**config.mk**
```make
export PLATFORM = asap7
export DESIGN_NAME = bin_search_ctrl
export DESIGN_NICKNAME = d
export VERILOG_FILES = /design/src/rtl/bin_search_ctrl.sv
export SDC_FILE = /design/constraint.sdc
export NUM_CORES = 1
export LEC_CHECK = 0
export ABC_AREA = 1
export CORE_AREA = 0.5 0.5 7.8 15.1
export CORNER = TC
export CTS_BUF_LIST = BUFx16f_ASAP7_75t_R
export DETAILED_ROUTE_END_ITERATION = 10
export DIE_AREA = 0 0 8.3 15.6
export DONT_BUFFER_PORTS = 1
export SLEW_MARGIN = 10
export SYNTH_ARGS = -nofsm -noshare
export SYNTH_HDL_FRONTEND = slang
export SYNTH_SLANG_ARGS = --single-unit
```
**constraint.sdc**
```tcl
# times in ps, capacitances in fF
create_clock -name clk -period 560 [get_ports clk]
set_input_delay 28 -clock clk [delete_from_list [all_inputs] [get_ports clk]]
set_output_delay 28 -clock clk [all_outputs]
set_load 5 [all_outputs]
```
**src/rtl/bin_search_ctrl.sv**
```systemverilog
// bin_search_ctrl
//   Sequencer for a binary search over an ascending, unsigned synchronous RAM.
//   Latches the target on start, then probes the RAM at the lo/hi midpoint. Each
//   probe waits RD_LAT cycles for the read data, then narrows the lo/hi window or
//   finishes. The result is held under a level done handshake.
//
// Ports
//   clk      in   rising-edge clock
//   reset    in   asynchronous, active-high; abandons any search and returns to idle
//   start    in   level request, sampled only while idle or done
//   target   in   search value, latched when a search starts
//   rd_en    out  RAM read strobe, one cycle per probe
//   rd_addr  out  RAM read address (current midpoint)
//   rd_data  in   RAM read data, valid RD_LAT cycles after rd_en
//   busy     out  search in progress
//   done     out  result available; held until start is released
//   found    out  match flag, meaningful while done
//   loc      out  matching address, meaningful while done and found
//   steps    out  compares made in the current or last search
module bin_search_ctrl #(
  parameter int ADDR_W = 5,
  parameter int DATA_W = 8,
  parameter int RD_LAT = 1
) (
  input  logic              clk,
  input  logic              reset,
  input  logic              start,
  input  logic [DATA_W-1:0] target,
  output logic              rd_en,
  output logic [ADDR_W-1:0] rd_addr,
  input  logic [DATA_W-1:0] rd_data,
  output logic              busy,
  output logic              done,
  output logic              found,
  output logic [ADDR_W-1:0] loc,
  output logic [ADDR_W:0]   steps
);

  typedef enum logic [2:0] {
    S_IDLE    = 3'd0,
    S_ISSUE   = 3'd1,
    S_WAIT    = 3'd2,
    S_COMPARE = 3'd3,
    S_DONE    = 3'd4
  } state_t;

  // WAIT lasts RD_LAT-1 cycles; the counter is loaded with RD_LAT-2 and exits at zero.
  localparam int              WAIT_INIT_I = (RD_LAT > 1) ? (RD_LAT - 2) : 0;
  localparam logic [1:0]      WAIT_INIT   = WAIT_INIT_I[1:0];
  localparam logic [ADDR_W-1:0] ADDR_ZERO = {ADDR_W{1'b0}};
  localparam logic [ADDR_W-1:0] ADDR_ONES = {ADDR_W{1'b1}};
  localparam logic [ADDR_W-1:0] ADDR_ONE  = {{(ADDR_W-1){1'b0}}, 1'b1};
  localparam logic [ADDR_W:0]   STEP_ZERO = {(ADDR_W+1){1'b0}};
  localparam logic [ADDR_W:0]   STEP_ONE  = {{ADDR_W{1'b0}}, 1'b1};

  state_t              state_r, state_s;
  logic [ADDR_W-1:0]   lo_r, lo_s;
  logic [ADDR_W-1:0]   hi_r, hi_s;
  logic [ADDR_W-1:0]   mid_r, mid_s;
  logic [ADDR_W-1:0]   loc_r, loc_s;
  logic [DATA_W-1:0]   tgt_r, tgt_s;
  logic [ADDR_W:0]     steps_r, steps_s;
  logic                found_r, found_s;
  logic [1:0]          wcnt_r, wcnt_s;
  logic                rd_en_r, busy_r, done_r;

  // Midpoint formed one bit wider so lo+hi cannot overflow before the halving.
  function automatic logic [ADDR_W-1:0] mid_of(input logic [ADDR_W-1:0] lo_v,
                                               input logic [ADDR_W-1:0] hi_v);
    return ADDR_W'(({1'b0, lo_v} + {1'b0, hi_v}) >> 1);
  endfunction

  // Next-state and next-datapath logic for the search loop.
  always_comb begin
    state_s = state_r;
    lo_s    = lo_r;
    hi_s    = hi_r;
    tgt_s   = tgt_r;
    steps_s = steps_r;
    found_s = found_r;
    loc_s   = loc_r;
    wcnt_s  = wcnt_r;
    case (state_r)
      S_IDLE: begin
        if (start) begin
          tgt_s   = target;
          lo_s    = ADDR_ZERO;
          hi_s    = ADDR_ONES;
          steps_s = STEP_ZERO;
          found_s = 1'b0;
          state_s = S_ISSUE;
        end else begin
          state_s = S_IDLE;
        end
      end
      S_ISSUE: begin
        if (RD_LAT > 1) begin
          wcnt_s  = WAIT_INIT;
          state_s = S_WAIT;
        end else begin
          state_s = S_COMPARE;
        end
      end
      S_WAIT: begin
        if (wcnt_r == 2'd0) begin
          state_s = S_COMPARE;
        end else begin
          wcnt_s = wcnt_r - 2'd1;
        end
      end
      S_COMPARE: begin
        steps_s = steps_r + STEP_ONE;
        if (rd_data == tgt_r) begin
          found_s = 1'b1;
          loc_s   = mid_r;
          state_s = S_DONE;
        end else if (rd_data < tgt_r) begin
          // Window already collapsed at the top: stepping lo past hi would wrap.
          if (mid_r == hi_r) begin
            found_s = 1'b0;
            state_s = S_DONE;
          end else begin
            lo_s    = mid_r + ADDR_ONE;
            state_s = S_ISSUE;
          end
        end else begin
          // Window already collapsed at the bottom: hi=mid-1 would underflow.
          if (mid_r == lo_r) begin
            found_s = 1'b0;
            state_s = S_DONE;
          end else begin
            hi_s    = mid_r - ADDR_ONE;
            state_s = S_ISSUE;
          end
        end
      end
      S_DONE: begin
        if (start) begin
          state_s = S_DONE;
        end else begin
          state_s = S_IDLE;
        end
      end
      default: begin
        state_s = S_IDLE;
      end
    endcase
    // The probe address is fixed on entry to ISSUE so rd_addr can be registered.
    if (state_s == S_ISSUE) begin
      mid_s = mid_of(lo_s, hi_s);
    end else begin
      mid_s = mid_r;
    end
  end

  // State register.
  always_ff @(posedge clk or posedge reset) begin
    if (reset) begin
      state_r <= S_IDLE;
    end else begin
      state_r <= state_s;
    end
  end

  // Datapath registers and registered status outputs decoded from the next state.
  always_ff @(posedge clk or posedge reset) begin
    if (reset) begin
      lo_r    <= ADDR_ZERO;
      hi_r    <= ADDR_ONES;
      mid_r   <= ADDR_ZERO;
      loc_r   <= ADDR_ZERO;
      tgt_r   <= {DATA_W{1'b0}};
      steps_r <= STEP_ZERO;
      found_r <= 1'b0;
      wcnt_r  <= 2'd0;
      rd_en_r <= 1'b0;
      busy_r  <= 1'b0;
      done_r  <= 1'b0;
    end else begin
      lo_r    <= lo_s;
      hi_r    <= hi_s;
      mid_r   <= mid_s;
      loc_r   <= loc_s;
      tgt_r   <= tgt_s;
      steps_r <= steps_s;
      found_r <= found_s;
      wcnt_r  <= wcnt_s;
      rd_en_r <= (state_s == S_ISSUE);
      busy_r  <= (state_s == S_ISSUE) || (state_s == S_WAIT) || (state_s == S_COMPARE);
      done_r  <= (state_s == S_DONE);
    end
  end

  assign rd_en   = rd_en_r;
  assign rd_addr = mid_r;
  assign busy    = busy_r;
  assign done    = done_r;
  assign found   = found_r;
  assign loc     = loc_r;
  assign steps   = steps_r;

endmodule

```
-- Word level (Yosys, flattened, before mapping)
Index checks and enable logic that the tools add are counted.
- bits in registers: 43
- input bits: 19
- output and inout port bits: 20
- logic and storage cells: 69
- $add $sub $neg: 5
- $lt $le $gt $ge: 1
- equality and inequality tests: 14
- muxes and demuxes: 26
- bitwise operators: 1
- reduce and logical (&&, ||, !) cells: 10
- operators by type and width (kind ; count):
    5-bit 2-to-1 mux ; 8
    5-bit case mux with 2 select lines ; 2
    3-bit 2-to-1 mux ; 6
    3-bit case mux with 5 select lines ; 1
    3-bit by 2-bit equality test with 1-bit output, second input constant ; 4
    6-bit case mux with 2 select lines ; 1
    5-bit equality test ; 2
    8-bit equality test ; 1
    8-bit less-than comparator ; 1
    4-bit inequality test, second input constant ; 2
    2-bit AND reduction ; 4
    5-bit by 5-bit adder with 6-bit output ; 1
    6-bit by 1-bit adder with 6-bit output, second input constant ; 1
    3-bit by 1-bit equality test with 1-bit output, second input constant ; 2
    3-bit equality test, second input constant ; 2
    1-bit 2-to-1 mux ; 6
    6-bit 2-to-1 mux ; 1
    5-bit by 1-bit adder with 5-bit output, second input constant ; 1
    5-bit by 1-bit subtractor with 5-bit output, second input constant ; 1
    4-bit AND reduction ; 1
    3-bit logical NOT ; 1
    2-bit logical NOT ; 1
    1-bit logical OR ; 2
    2-bit inequality test, second input constant ; 1
    4 further kinds ; 4

-- Longest topological paths before layout
Gate-level depths: netlist of the first run.
- word-level depth: 8
- gate-level depth with buffers: 16
- gate-level depth less buffers: 16

-- Least setup slack after synthesis of the first run
OpenSTA, ideal clock, no wires.
- kind: flip-flop to flip-flop
- start: register tgt_r[7]
- end: register mid_r[3] (netlist: rd_addr[3])
- library setup time: 22.6 ps
- arrival: 386.3 ps
- slack: 151.1 ps
- stages on the path, launching flop included: 16
- buffers on the path: 0
- period minus slack after synthesis: 408.9 ps
- cell sequence: DFFASRHQNx1 -> XNOR2x1 -> NOR2x2 -> NAND2x2 -> OAI21x1 -> INVx2 -> AOI21x1 -> NOR2x2 -> OAI21x1 -> INVx1 -> NOR2x1 -> FAx1 -> AOI21x1 -> OAI21x1 -> XOR2x1 -> OAI21x1
- cells in the longest elaborated chain, start to end: 5
- elaborated cells between the ends (all ways): 13
- classes of those cells: add/sub: 1; order compare: 1; eq/ne: 2; mux: 9
- RTL lines (what ; RTL line ; source):
    from (decl) ; 61 ; logic [DATA_W-1:0] tgt_r, tgt_s;
    from (signal assigned) ; 172 ; tgt_r <= {DATA_W{1'b0}};
    from (signal assigned) ; 184 ; tgt_r <= tgt_s;
    8-bit less-than comparator ; 117 ; end else if (rd_data < tgt_r) begin
    5-bit 2-to-1 mux ; 117 ;
    5-bit 2-to-1 mux (*) ; 113 ; if (rd_data == tgt_r) begin
    5-bit case mux with 2 select lines (*) ; 83 ; case (state_r)
    named net lo_s[0] ; 57 ; logic [ADDR_W-1:0] lo_r, lo_s;
    5-bit by 5-bit adder with 6-bit output (*) ; 70 ; return ADDR_W'(({1'b0, lo_v} + {1'b0, hi_v}) >> 1);
    to (signal assigned) ; 182 ; mid_r <= mid_s;
    to (decl) ; 59 ; logic [ADDR_W-1:0] mid_r, mid_s;
Mark *: on every way through the listed nets, which the timed path passes. The rest lies on a longest branch.
A chain may end at the register's enable or synchronous reset.

-- Worst setup path in the final report of the first run
- start: register state_r[0]
- end: register mid_r[3] (netlist: rd_addr[3])
- cells in the longest elaborated chain, start to end: 3
- elaborated cells between the ends (all ways): 11
- classes of those cells: add/sub: 1; eq/ne: 5; mux: 4; reduce/logical: 1
- RTL lines (what ; RTL line ; source):
    from (decl) ; 56 ; state_t state_r, state_s;
    from (signal assigned) ; 161 ; state_r <= state_s;
    3-bit by 2-bit equality test with 1-bit output / 3-bit logical NOT (equally long branches) ; 83 ;
    5-bit case mux with 2 select lines (*) ; 83 ;
    named net lo_s[0] ; 57 ;
    5-bit by 5-bit adder with 6-bit output (*) ; 70 ;
Marked as above.

==> metrics.csv, run 1 <==
metric;value;unit
outcome;finished clean;
clk root buf;BUFx16f;
max-cap viol count;0;
vias per cell;5.55;
area share of and/or/nand/nor cells after synthesis;24.4;%
ys async rst share;100;%
DRT antenna net count;0;
Slew HR;36.6;%
TNS Setup;0;ps
first-pass GRT wire length;1230;um
FF+latch count, synth;42;
Placed Area;44.8;um^2
Setup crit start;state_r[0]$_DFF_PP0_;
sequential area share after synthesis;39.2;%
Critical R2R Capture;rd_addr[3]$_DFFE_PP0P_;
DR WL M3;484;um
Reg-to-Reg Start;state_r[0]$_DFF_PP0_;
vias in the first global route;2535;
Starting Density;39.3;%
Worst Tran Pin Value;203;ps
WHS;9.63;ps
Syn Area/Cell;0.135;um^2
Clock Skews;2.44;ps
Yosys top cell by area;DFFASRHQNx1;
synth top area cells;DFFASRHQNx1 39%, NOR2x1 8.2%, OAI21x1 6.3%;
Die Span Y;15.6;um
post-layout instance area;47.2;um^2
Boundary Pins;39;
list of most frequent post-synthesis cells;43 x INVx1, 42 x DFFASRHQNx1, 38 x NOR2x1, 29 x NAND2x1, 23 x AO21x1;
fin util;45.6;%
CTS tree;done;
final hold violation count;0;
R2R cell count;13;
most frequent cell after synthesis;INVx1;
worst-path fanout max;13;
global route overflow;0;
post-synth top area share;39.2;%
GRT Overall Usage;7.81;%
Via Count;2525;
Leakage;29.5;nW
hold depth;2;
DRT Wirelength;782;um
M3 Use GR;19.5;%
Sink Count;42;
Yosys Warn Count;1;
largest buffer count on any clock path;2;
wl on M2;220;um
largest net degree at the start of global routing;43;
CP Data Arrival Time;478;ps
Most used DFF post-synth;DFFASRHQNx1;
row count;53;
Area Overhead vs Synth;16.1;%
nature of the critical path startpoint;flop;
DRT Pass-1 Iters;3;
initial DRC count;46;
grt peak-use layer;M3;
unrepaired setup endpoints after global routing;false;
largest family of logic cells by synthesized area;simple AND/OR/NAND/NOR gates;
H-tree levels;2;
layout cell share with drive strength beyond 1;19.2;%
crit path capture type;flop;
I/O Buffers;0;
GR Util M4;1.43;%
dpl hpwl;636;um
Fmax;2.20;GHz
gpl congestion;0.515;
cts bufs inserted;5;
DIE AREA;129;um^2
Clk Latency, worst-skew pair;41;ps
M2 usage;12.8;%
CP Data Required Time;583;ps
XOR/XNOR share of the synthesized area;10.1;%
VDD IR-drop max;3.02;mV
period utilization;81.3;%
Remaining DRCs;0;
Mapped Cells;300;
pwr/cell area;15300;nW/um^2
Layout Nets;368;
Compound-Gate Fraction of Synth Area;17.9;%
Die X;8.30;um
Inserted Diodes;0;
Reg clk slew, reported paths;11;ps
fin. max-slew vios;0;
critical setup path kind;flop to flop;
adder-cell area share of the yosys netlist;0.502;%
total core area;104;um^2
fin crit period;455;ps
reg-to-reg slack, setup;105;ps
Distinct cells, synth;33;
Setup crit end;rd_addr[3]$_DFFE_PP0P_;
endpoints failing setup;0;
Tightest Hold Check Type;primary input to flop;
CTS resizes;0;
mapped cell area;40.6;um^2
Avg WL per Cell;1.72;um
routed wl M4;38;um
[registers in the layout, summed over array words and instances, names as in the netlist]
name,cells
busy,1
loc,5
rd_en,1
rd_addr,5
state_r,2
tgt_r,8
hi_r,5
steps,6
wcnt_r,2
lo_r,5
found,1
done,1
[cell usage in the layout, fill, tap and decap left out]
| cell | synthesis | layout |
|---|---|---|
| BUFx16f | 0 | 5 |
| AND2x2 | 8 | 8 |
| AO32x1 | 4 | 4 |
| NAND2x1 | 29 | 29 |
| NOR2x2 | 7 | 7 |
| AOI22x1 | 1 | 1 |
| XNOR2x1 | 5 | 5 |
| XOR2x1 | 1 | 1 |
| DFFASRHQNx1 | 42 | 42 |
| BUFx2 | 3 | 8 |
| INVx5 | 1 | 1 |
| NAND3x1 | 1 | 1 |
| INVx2 | 7 | 10 |
| TIEHIx1 | 1 | 42 |
| OR2x2 | 1 | 1 |
| OAI22x1 | 2 | 2 |
| OA22x2 | 1 | 1 |
| FAx1 | 1 | 1 |
| AND2x4 | 3 | 3 |
| NAND2x2 | 2 | 2 |
| XNOR2x2 | 5 | 5 |
| NOR2x1 | 38 | 38 |
| AO21x1 | 23 | 23 |
| AND4x1 | 2 | 2 |
| OAI21x1 | 22 | 22 |
| AO21x2 | 1 | 1 |
| AND3x1 | 7 | 7 |
| BUFx3 | 5 | 1 |
| XOR2x2 | 14 | 14 |
| AO22x1 | 3 | 3 |
| AOI21x1 | 10 | 10 |
| INVx1 | 43 | 43 |
| OR3x1 | 6 | 6 |
[worst max-delay path, stage by stage, from the launching register on]
cell and delay, ps:
DFFASRHQNx1 67, INVx1 19, AND3x1 69, INVx1 53
AOI21x1 36, NOR2x2 25, OAI21x1 31, INVx1 16
NOR2x1 15, FAx1 25, AOI21x1 24, OAI21x1 15
XOR2x1 27, OAI21x1 13
[worst min-delay path by stage]
stage / startpoint / to / slack, ps
2_1_floorplan: target[0] / tgt_r[0]$_DFFE_PP0P_ / 36
3_3_place_gp: target[7] / tgt_r[7]$_DFFE_PP0P_ / 36
3_5_place_dp: target[1] / tgt_r[1]$_DFFE_PP0P_ / 36
4_1_cts: target[7] / tgt_r[7]$_DFFE_PP0P_ / 9
5_1_grt: target[6] / tgt_r[6]$_DFFE_PP0P_ / 8
6_report: target[6] / tgt_r[6]$_DFFE_PP0P_ / 10
[through the flow]
stage	cells	setup slack, ps	power (mW)
CTS	455	106	0.727
detailed placement	439	107	0.626
floorplan	341	151	0.592
global route	455	83.5	0.751
global placement	439	115	0.622
finish	455	105	0.721
[where the power goes]
group	internal (mW)	switching [mW]
clock	0.0628	0.0352
combinational	0.179	0.270
sequential	0.131	0.0428
[cell type report]
| type | count | area [um^2] |
|---|---|---|
| Clock inverter | 3 | 0.160 |
| Inverter | 51 | 2.41 |
| Tap cell | 106 | 3.09 |
| Timing Repair Buffer | 9 | 0.671 |
| Multi-Input combinational cell | 197 | 21.5 |
| Tie cell | 42 | 1.84 |
| Sequential cell | 42 | 15.9 |
| Fill cell | 564 | 56.4 |
| Clock buffer | 5 | 1.60 |
[logic make-up (layout without fill, tap and decap cells)]
family,count (synthesis),count (layout)
simple gates,104,104
compound gates,67,67
buf+inv,60,68
flops,42,42
xor+xnor,25,25
fa+ha+maj,1,1
other cells,1,42
[metal layers]
layer	up-vias	part of all wire, %
M7	-	0
M6	0	0
M5	0	4.9
M4	29	4.9
M3	95	62
M2	1422	28
M1	979	-
[repair_timing]
action                    in CTS  in global routing
hold buffers                   8                  0
hold endpoints to repair       8                  0
setup buffers                  0                  0
(Power assumes the default switching activity.)
==> run 2: changes to the inputs <==
==> constraint.sdc (replaced) <==
# times in ps, capacitances in fF
create_clock -name clk -period 417 [get_ports clk]
set_input_delay 20.85 -clock clk [delete_from_list [all_inputs] [get_ports clk]]
set_output_delay 20.85 -clock clk [all_outputs]
set_load 5 [all_outputs]
==> metrics.csv, run 2 (synthesized netlist as in run 1, its figures left out) <==
metric;value;unit;change
crit-path most repeated cell;OAI21x1;;
Avg WL per Cell;1.66;um;was 1.72 um
number of flip-flops in the largest register;8;;unchanged
Slew HR;36.2;%;was 36.6%
Cell Chain, Critical Path;XNOR2x1 -> NOR2x2 -> NAND2x2 -> OAI21x1 -> INVx2 -> AOI21x1 -> NOR2x2 -> OAI21x1 -> INVx1 -> NOR2x1 -> FAx1 -> AOI21x1 -> OAI21x1 -> XOR2x1 -> OAI21x1;;was INVx1 -> AND3x1 -> INVx1 -> AOI21x1 -> NOR2x2 -> OAI21x1 -> INVx1 -> NOR2x1 -> FAx1 -> AOI21x1 -> OAI21x1 -> XOR2x1 -> OAI21x1
Layout Nets;398;;was 368
Sink Count;42;;unchanged
fin util;48.2;%;was 45.6%
violations in the final reports;negative hold slack;;
nature of the critical path startpoint;flop;;unchanged
max-cap viol count;0;;unchanged
commonest cells after routing, fill and taps aside;42 x INVx1, 42 x DFFASRHQNx1, 42 x TIEHIx1, 37 x NOR2x1, 30 x BUFx3;;was 43 x INVx1, 42 x DFFASRHQNx1, 42 x TIEHIx1, 38 x NOR2x1, 29 x NAND2x1
H-tree levels;2;;unchanged
Tightest Hold Check Type;primary input to async pin;;was primary input to flop
clk root buf;BUFx16f;;unchanged
endpoints failing setup;0;;unchanged
final hold violation count;1;;was 0
vias in the first global route;2600;;was 2535
gpl congestion;0.536;;was 0.515
largest buffer count on any clock path;2;;unchanged
Area Overhead vs Synth;22.7;%;was 16.1%
VDD IR-drop max;4.18;mV;was 3.02 mV
crit path capture type;flop;;unchanged
max incr delay on CP;75;ps;was 69 ps
Die X;8.30;um;unchanged
layout cell share with drive strength beyond 1;25.9;%;was 19.2%
cts bufs inserted;5;;unchanged
DRT Pass-1 Iters;3;;unchanged
critical setup path kind;flop to flop;;unchanged
pre-CTS setup slack;0.515;ps;was 107 ps
CP Data Arrival Time;430;ps;was 478 ps
CTS tree;done;;unchanged
worst path bufs/invs;2;;was 3
Worst Tran Pin Value;204;ps;was 203 ps
initial DRC count;36;;was 46
Final Power;1.04;mW;was 0.721 mW
fin crit period;409;ps;was 455 ps
DRT Wirelength;802;um;was 782 um
Reg with most FFs;tgt_r;;unchanged
fin. max-slew vios;0;;unchanged
DIE AREA;129;um^2;unchanged
Crit path max-delay family;compound AO/OA/AOI/OAI gates;;unchanged
Inserted Diodes;0;;unchanged
largest net degree at the start of global routing;43;;unchanged
Via Count;2618;;was 2525
Clk Latency, worst-skew pair;41;ps;about the same
unrepaired setup endpoints after global routing;true;;was false
WHS;-0.155;ps;was 9.63 ps
Reg clk slew, reported paths;11;ps;about the same
vias per cell;5.41;;was 5.55
Cell Count, Final, Fillers Out;484;;was 455
Die Span Y;15.6;um;unchanged
Starting Density;39.3;%;unchanged
pwr/cell area;20900;nW/um^2;was 15300 nW/um^2
period utilization;98.1;%;was 81.3%
Fmax;2.44;GHz;was 2.20 GHz
Leakage;33.3;nW;was 29.5 nW
GRT Overall Usage;8.03;%;was 7.81%
first-pass GRT wire length;1270;um;was 1230 um
outcome;complete, but fails checks;;was finished clean
Boundary Pins;39;;unchanged
CP Data Required Time;438;ps;was 583 ps
Placed Instances;461;;was 439
dpl hpwl;657;um;was 636 um
Remaining DRCs;0;;unchanged
Worst path slowest cell;DFFASRHQNx1;;was AND3x1
Clock Skews;3.16;ps;was 2.44 ps
DRT antenna net count;0;;unchanged
worst-path fanout max;5;;was 13
row count;53;;unchanged
I/O Buffers;0;;unchanged
total core area;104;um^2;unchanged
global route overflow;0;;unchanged
Final WS setup;7.91;ps;was 105 ps
run 2: cell count changes in the layout (fill, tap and decap cells not counted), sizes merged:
cell  previous run  this run
INV             54        53
BUF             14        44
run 2: final cells by class:
type                    count  area [um^2]
flip-flops and latches     42         15.9
inverters                  51         2.41
repair buffers             39         3.35
well taps                 106         3.09
multi-input cells         197         21.5
tie cells                  42         1.84
clock inverters             2        0.131
clock buffers               5         1.60
fillers                   566         53.7
run 2: through the flow:
step / cell area (um^2) / hold slack [ps] / setup TNS (ps)
2_1_floorplan: 42.4 / 28.7 / 0
3_3_place_gp: 46.8 / 28.8 / 0
3_5_place_dp: 46.8 / 29.2 / 0
4_1_cts: 49.1 / 1.49 / 0
5_1_grt: 49.9 / 1.00 / -14.7
6_report: 49.9 / -0.155 / 0
run 2: worst paths after layout:
| path | start | endpoint | slack [ps] | cells past startpoint |
|---|---|---|---|---|
| max | tgt_r[7]$_DFFE_PP0P_ | rd_addr[3]$_DFFE_PP0P_ | 8 | 15 |
| min | reset | wcnt_r[1]$_DFFE_PP0P_ | -0.2 | 1 |
| max reg2reg | tgt_r[7]$_DFFE_PP0P_ | rd_addr[3]$_DFFE_PP0P_ | 8 | 15 |
| min reg2reg | wcnt_r[1]$_DFFE_PP0P_ | wcnt_r[1]$_DFFE_PP0P_ | 56 | 1 |
| max in group asynchronous | reset | hi_r[2]$_DFF_PP1_ | 323 | 1 |
| min in group clk | target[6] | tgt_r[6]$_DFFE_PP0P_ | 2 | 2 |
run 2: power by group:
group          total (mW)  internal [mW]  switching (mW)
sequential          0.220          0.176          0.0449
clock               0.130         0.0842          0.0459
combinational       0.690          0.300           0.390
total                1.04          0.559           0.481
run 2: what timing repair did:
| action | in CTS | in global routing |
|---|---|---|
| resized for setup | 0 | 1 |
| setup endpoints to repair | 0 | 5 |
| hold endpoints to repair | 8 | 0 |
| hold buffers | 8 | 0 |
| setup buffers | 0 | 8 |
run 2: layer usage:
layer  share of wire [%]  global-route usage (%)  wire (um)
M7                     0                       0          0
M6                     0                       0          0
M5                   5.1                    3.52         41
M4                   5.2                    1.92         42
M3                    62                    19.9        499
M2                    27                    12.9        218
run 2: worst reg2reg max path, delay by kind of cell (launching register included):
| family | cells | stage delay (ps) |
|---|---|---|
| XOR/XNOR | 2 | 61 |
| adder cells (fa/ha/maj) | 1 | 27 |
| flip-flops | 1 | 75 |
| buffers and inverters | 2 | 32 |
| AO/OA/AOI/OAI | 6 | 133 |
| AND/OR/NAND/NOR | 4 | 63 |
==> run 3: changes to the inputs <==
--- a/config.mk
+++ b/config.mk
@@ -12,7 +12,8 @@
 export DETAILED_ROUTE_END_ITERATION = 10
 export DIE_AREA = 0 0 8.3 15.6
 export DONT_BUFFER_PORTS = 1
-export SLEW_MARGIN = 10
+export GPL_TIMING_DRIVEN = 0
+export SLEW_MARGIN = 40
 export SYNTH_ARGS = -nofsm -noshare
 export SYNTH_HDL_FRONTEND = slang
 export SYNTH_SLANG_ARGS = --single-unit
==> metrics.csv, run 3 (synthesized netlist as in run 1, its figures left out) <==
metric;value;unit;change
outcome;finished clean;;was complete, but fails checks
endpoints failing setup;0;;unchanged
Slew HR;72.4;%;was 36.2%
vias in the first global route;2716;;was 2600
DRT Pass-1 Iters;3;;unchanged
crit path capture type;flop;;unchanged
multi-input logic area;21.7;um^2;was 21.5 um^2
Filler cells;588;;was 566
GRT Overall Usage;7.82;%;was 8.03%
dpl hpwl;600;um;was 657 um
internal power;0.607;mW;was 0.559 mW
Avg WL per Cell;1.51;um;was 1.66 um
clk root buf;BUFx16f;;unchanged
row count;53;;unchanged
Die X;8.30;um;unchanged
cts bufs inserted;5;;unchanged
Psw;0.489;mW;was 0.481 mW
first-pass GRT wire length;1240;um;was 1270 um
Area Overhead vs Synth;28.4;%;was 22.7%
pwr/cell area;21000;nW/um^2;was 20900 nW/um^2
CP Data Required Time;438;ps;about the same
Fmax;2.41;GHz;was 2.44 GHz
global route overflow;0;;unchanged
fin crit period;415;ps;was 409 ps
Logic pwr share;68.9;%;was 66.3%
Via Count;2706;;was 2618
Boundary Pins;39;;unchanged
gpl congestion;0.530;;was 0.536
wl on M2;206;um;was 218 um
Reg clk slew, reported paths;11;ps;about the same
Sink Count;42;;unchanged
largest net degree at the start of global routing;19;;was 43
max-cap viol count;0;;unchanged
max incr delay on CP;69;ps;was 75 ps
Remaining DRCs;0;;unchanged
unrepaired setup endpoints after global routing;true;;unchanged
nature of the critical path startpoint;flop;;unchanged
Reg with most FFs;tgt_r;;unchanged
DRT Wirelength;765;um;was 802 um
commonest non-fill, non-tap cell in the layout;BUFx3;;
worst-path fanout max;5;;unchanged
Layout Nets;420;;was 398
Worst path slowest cell;DFFASRHQNx1;;unchanged
H-tree levels;2;;unchanged
Sw Share;44.6;%;was 46.2%
DR WL M3;483;um;was 499 um
largest buffer count on any clock path;2;;unchanged
Starting Density;39.3;%;unchanged
Worst Tran Pin Value;88.4;ps;was 204 ps
number of flip-flops in the largest register;8;;unchanged
Inserted Diodes;0;;unchanged
Final Power;1.10;mW;was 1.04 mW
crit-path most repeated cell;OAI21x1;;unchanged
Leakage;36.2;nW;was 33.3 nW
DRT antenna net count;0;;unchanged
Sequential Power Share;19.1;%;was 21.2%
CP Data Arrival Time;436;ps;was 430 ps
fin. max-slew vios;0;;unchanged
Clk Latency, worst-skew pair;41;ps;about the same
routed wl M4;44;um;was 42 um
initial DRC count;89;;was 36
Die Span Y;15.6;um;unchanged
DIE AREA;129;um^2;unchanged
critical setup path kind;flop to flop;;unchanged
VDD IR-drop max;4.36;mV;was 4.18 mV
I/O Buffers;0;;unchanged
layout cell share with drive strength beyond 1;30.9;%;was 25.9%
storage element area;15.9;um^2;unchanged
period utilization;99.4;%;was 98.1%
final hold violation count;0;;was 1
commonest cells after routing, fill and taps aside;44 x BUFx3, 42 x INVx1, 42 x DFFASRHQNx1, 42 x TIEHIx1, 37 x NOR2x1;;was 42 x INVx1, 42 x DFFASRHQNx1, 42 x TIEHIx1, 37 x NOR2x1, 30 x BUFx3
Tightest Hold Check Type;primary input to flop;;was primary input to async pin
Cell Chain, Critical Path;NAND2x1 -> BUFx3 -> OAI21x1 -> AOI21x1 -> OAI21x1 -> BUFx3 -> NAND3x1 -> NAND2x1 -> OAI21x1 -> NOR2x1 -> FAx1 -> AOI21x1 -> OR3x1 -> OAI21x1;;was XNOR2x1 -> NOR2x2 -> NAND2x2 -> OAI21x1 -> INVx2 -> AOI21x1 -> NOR2x2 -> OAI21x1 -> INVx1 -> NOR2x1 -> FAx1 -> AOI21x1 -> OAI21x1 -> XOR2x1 -> OAI21x1
vias per cell;5.34;;was 5.41
clock power share;12.0;%;was 12.5%
Clock Skews;2.90;ps;was 3.16 ps
CTS tree;done;;unchanged
total core area;104;um^2;unchanged
WHS;2.24;ps;was -0.155 ps
## run 3: metrics by stage
step	instances	setup slack, ps	TNS (ps)	util (%)	cell area [um^2]
floorplan	341	8.09	0	-	42.4
global placement	447	-28.4	-49.4	44.0	45.5
detailed placement	449	-30.9	-55.0	44.4	46.0
CTS	495	-4.03	-4.03	49.2	51.0
global route	507	-14.7	-28.1	50.4	52.2
finish	507	2.39	0	50.4	52.2
## run 3: per-layer routing
layer  GRT usage, %  vias to the layer above  share of wire [%]
M6                0                        0                  0
M3             20.2                       90                 63
M1                -                     1082                  -
M2             11.9                     1507                 27
M7                0                        -                  0
M4             2.02                       27                5.8
M5             2.95                        0                3.9
## run 3: power groups by stage
stage | registers, mW | logic [mW] | clock network (mW)
finish | 0.209 | 0.755 | 0.132
global route | 0.212 | 0.794 | 0.139
CTS | 0.209 | 0.717 | 0.134
detailed placement | 0.220 | 0.639 | 0
global placement | 0.220 | 0.635 | 0
floorplan | 0.215 | 0.580 | 0
## run 3: path summary, 6_finish.rpt
check / depth (start not counted) / slack [ps] / to / from
min in group asynchronous: 3 / 7 / wcnt_r[1]$_DFFE_PP0P_ / reset
worst max-delay path: 14 / 2 / rd_addr[1]$_DFFE_PP0P_ / tgt_r[1]$_DFFE_PP0P_
worst min-delay path: 2 / 2 / tgt_r[7]$_DFFE_PP0P_ / target[7]
max in group asynchronous: 3 / 374 / hi_r[1]$_DFF_PP1_ / reset
worst min register to register: 1 / 56 / wcnt_r[1]$_DFFE_PP0P_ / wcnt_r[1]$_DFFE_PP0P_
worst max register to register: 14 / 2 / rd_addr[1]$_DFFE_PP0P_ / tgt_r[1]$_DFFE_PP0P_
## run 3: timing repair
action	in CTS	in global routing
setup buffers	27	13
hold buffers	11	0
pin swaps	10	10
endpoints found under the hold margin	19	0
resized for setup	1	3
setup endpoints to repair	3	5
## run 3: worst max-delay path: cells and delay by family, from the launching register on
| family | cells | cell delay, ps |
|---|---|---|
| simple gates | 5 | 123 |
| compound gates | 6 | 111 |
| flops | 1 | 69 |
| buf+inv | 2 | 53 |
| fa+ha+maj | 1 | 37 |
## run 3: cell type report
class	instances	area share [%]
Tie cell	42	3.52
Buffer	9	1.54
Clock inverter	3	0.335
Tap cell	106	5.92
Clock buffer	5	3.07
Inverter	51	4.61
Sequential cell	42	30.5
Multi-Input combinational cell	197	41.6
Timing Repair Buffer	52	8.91
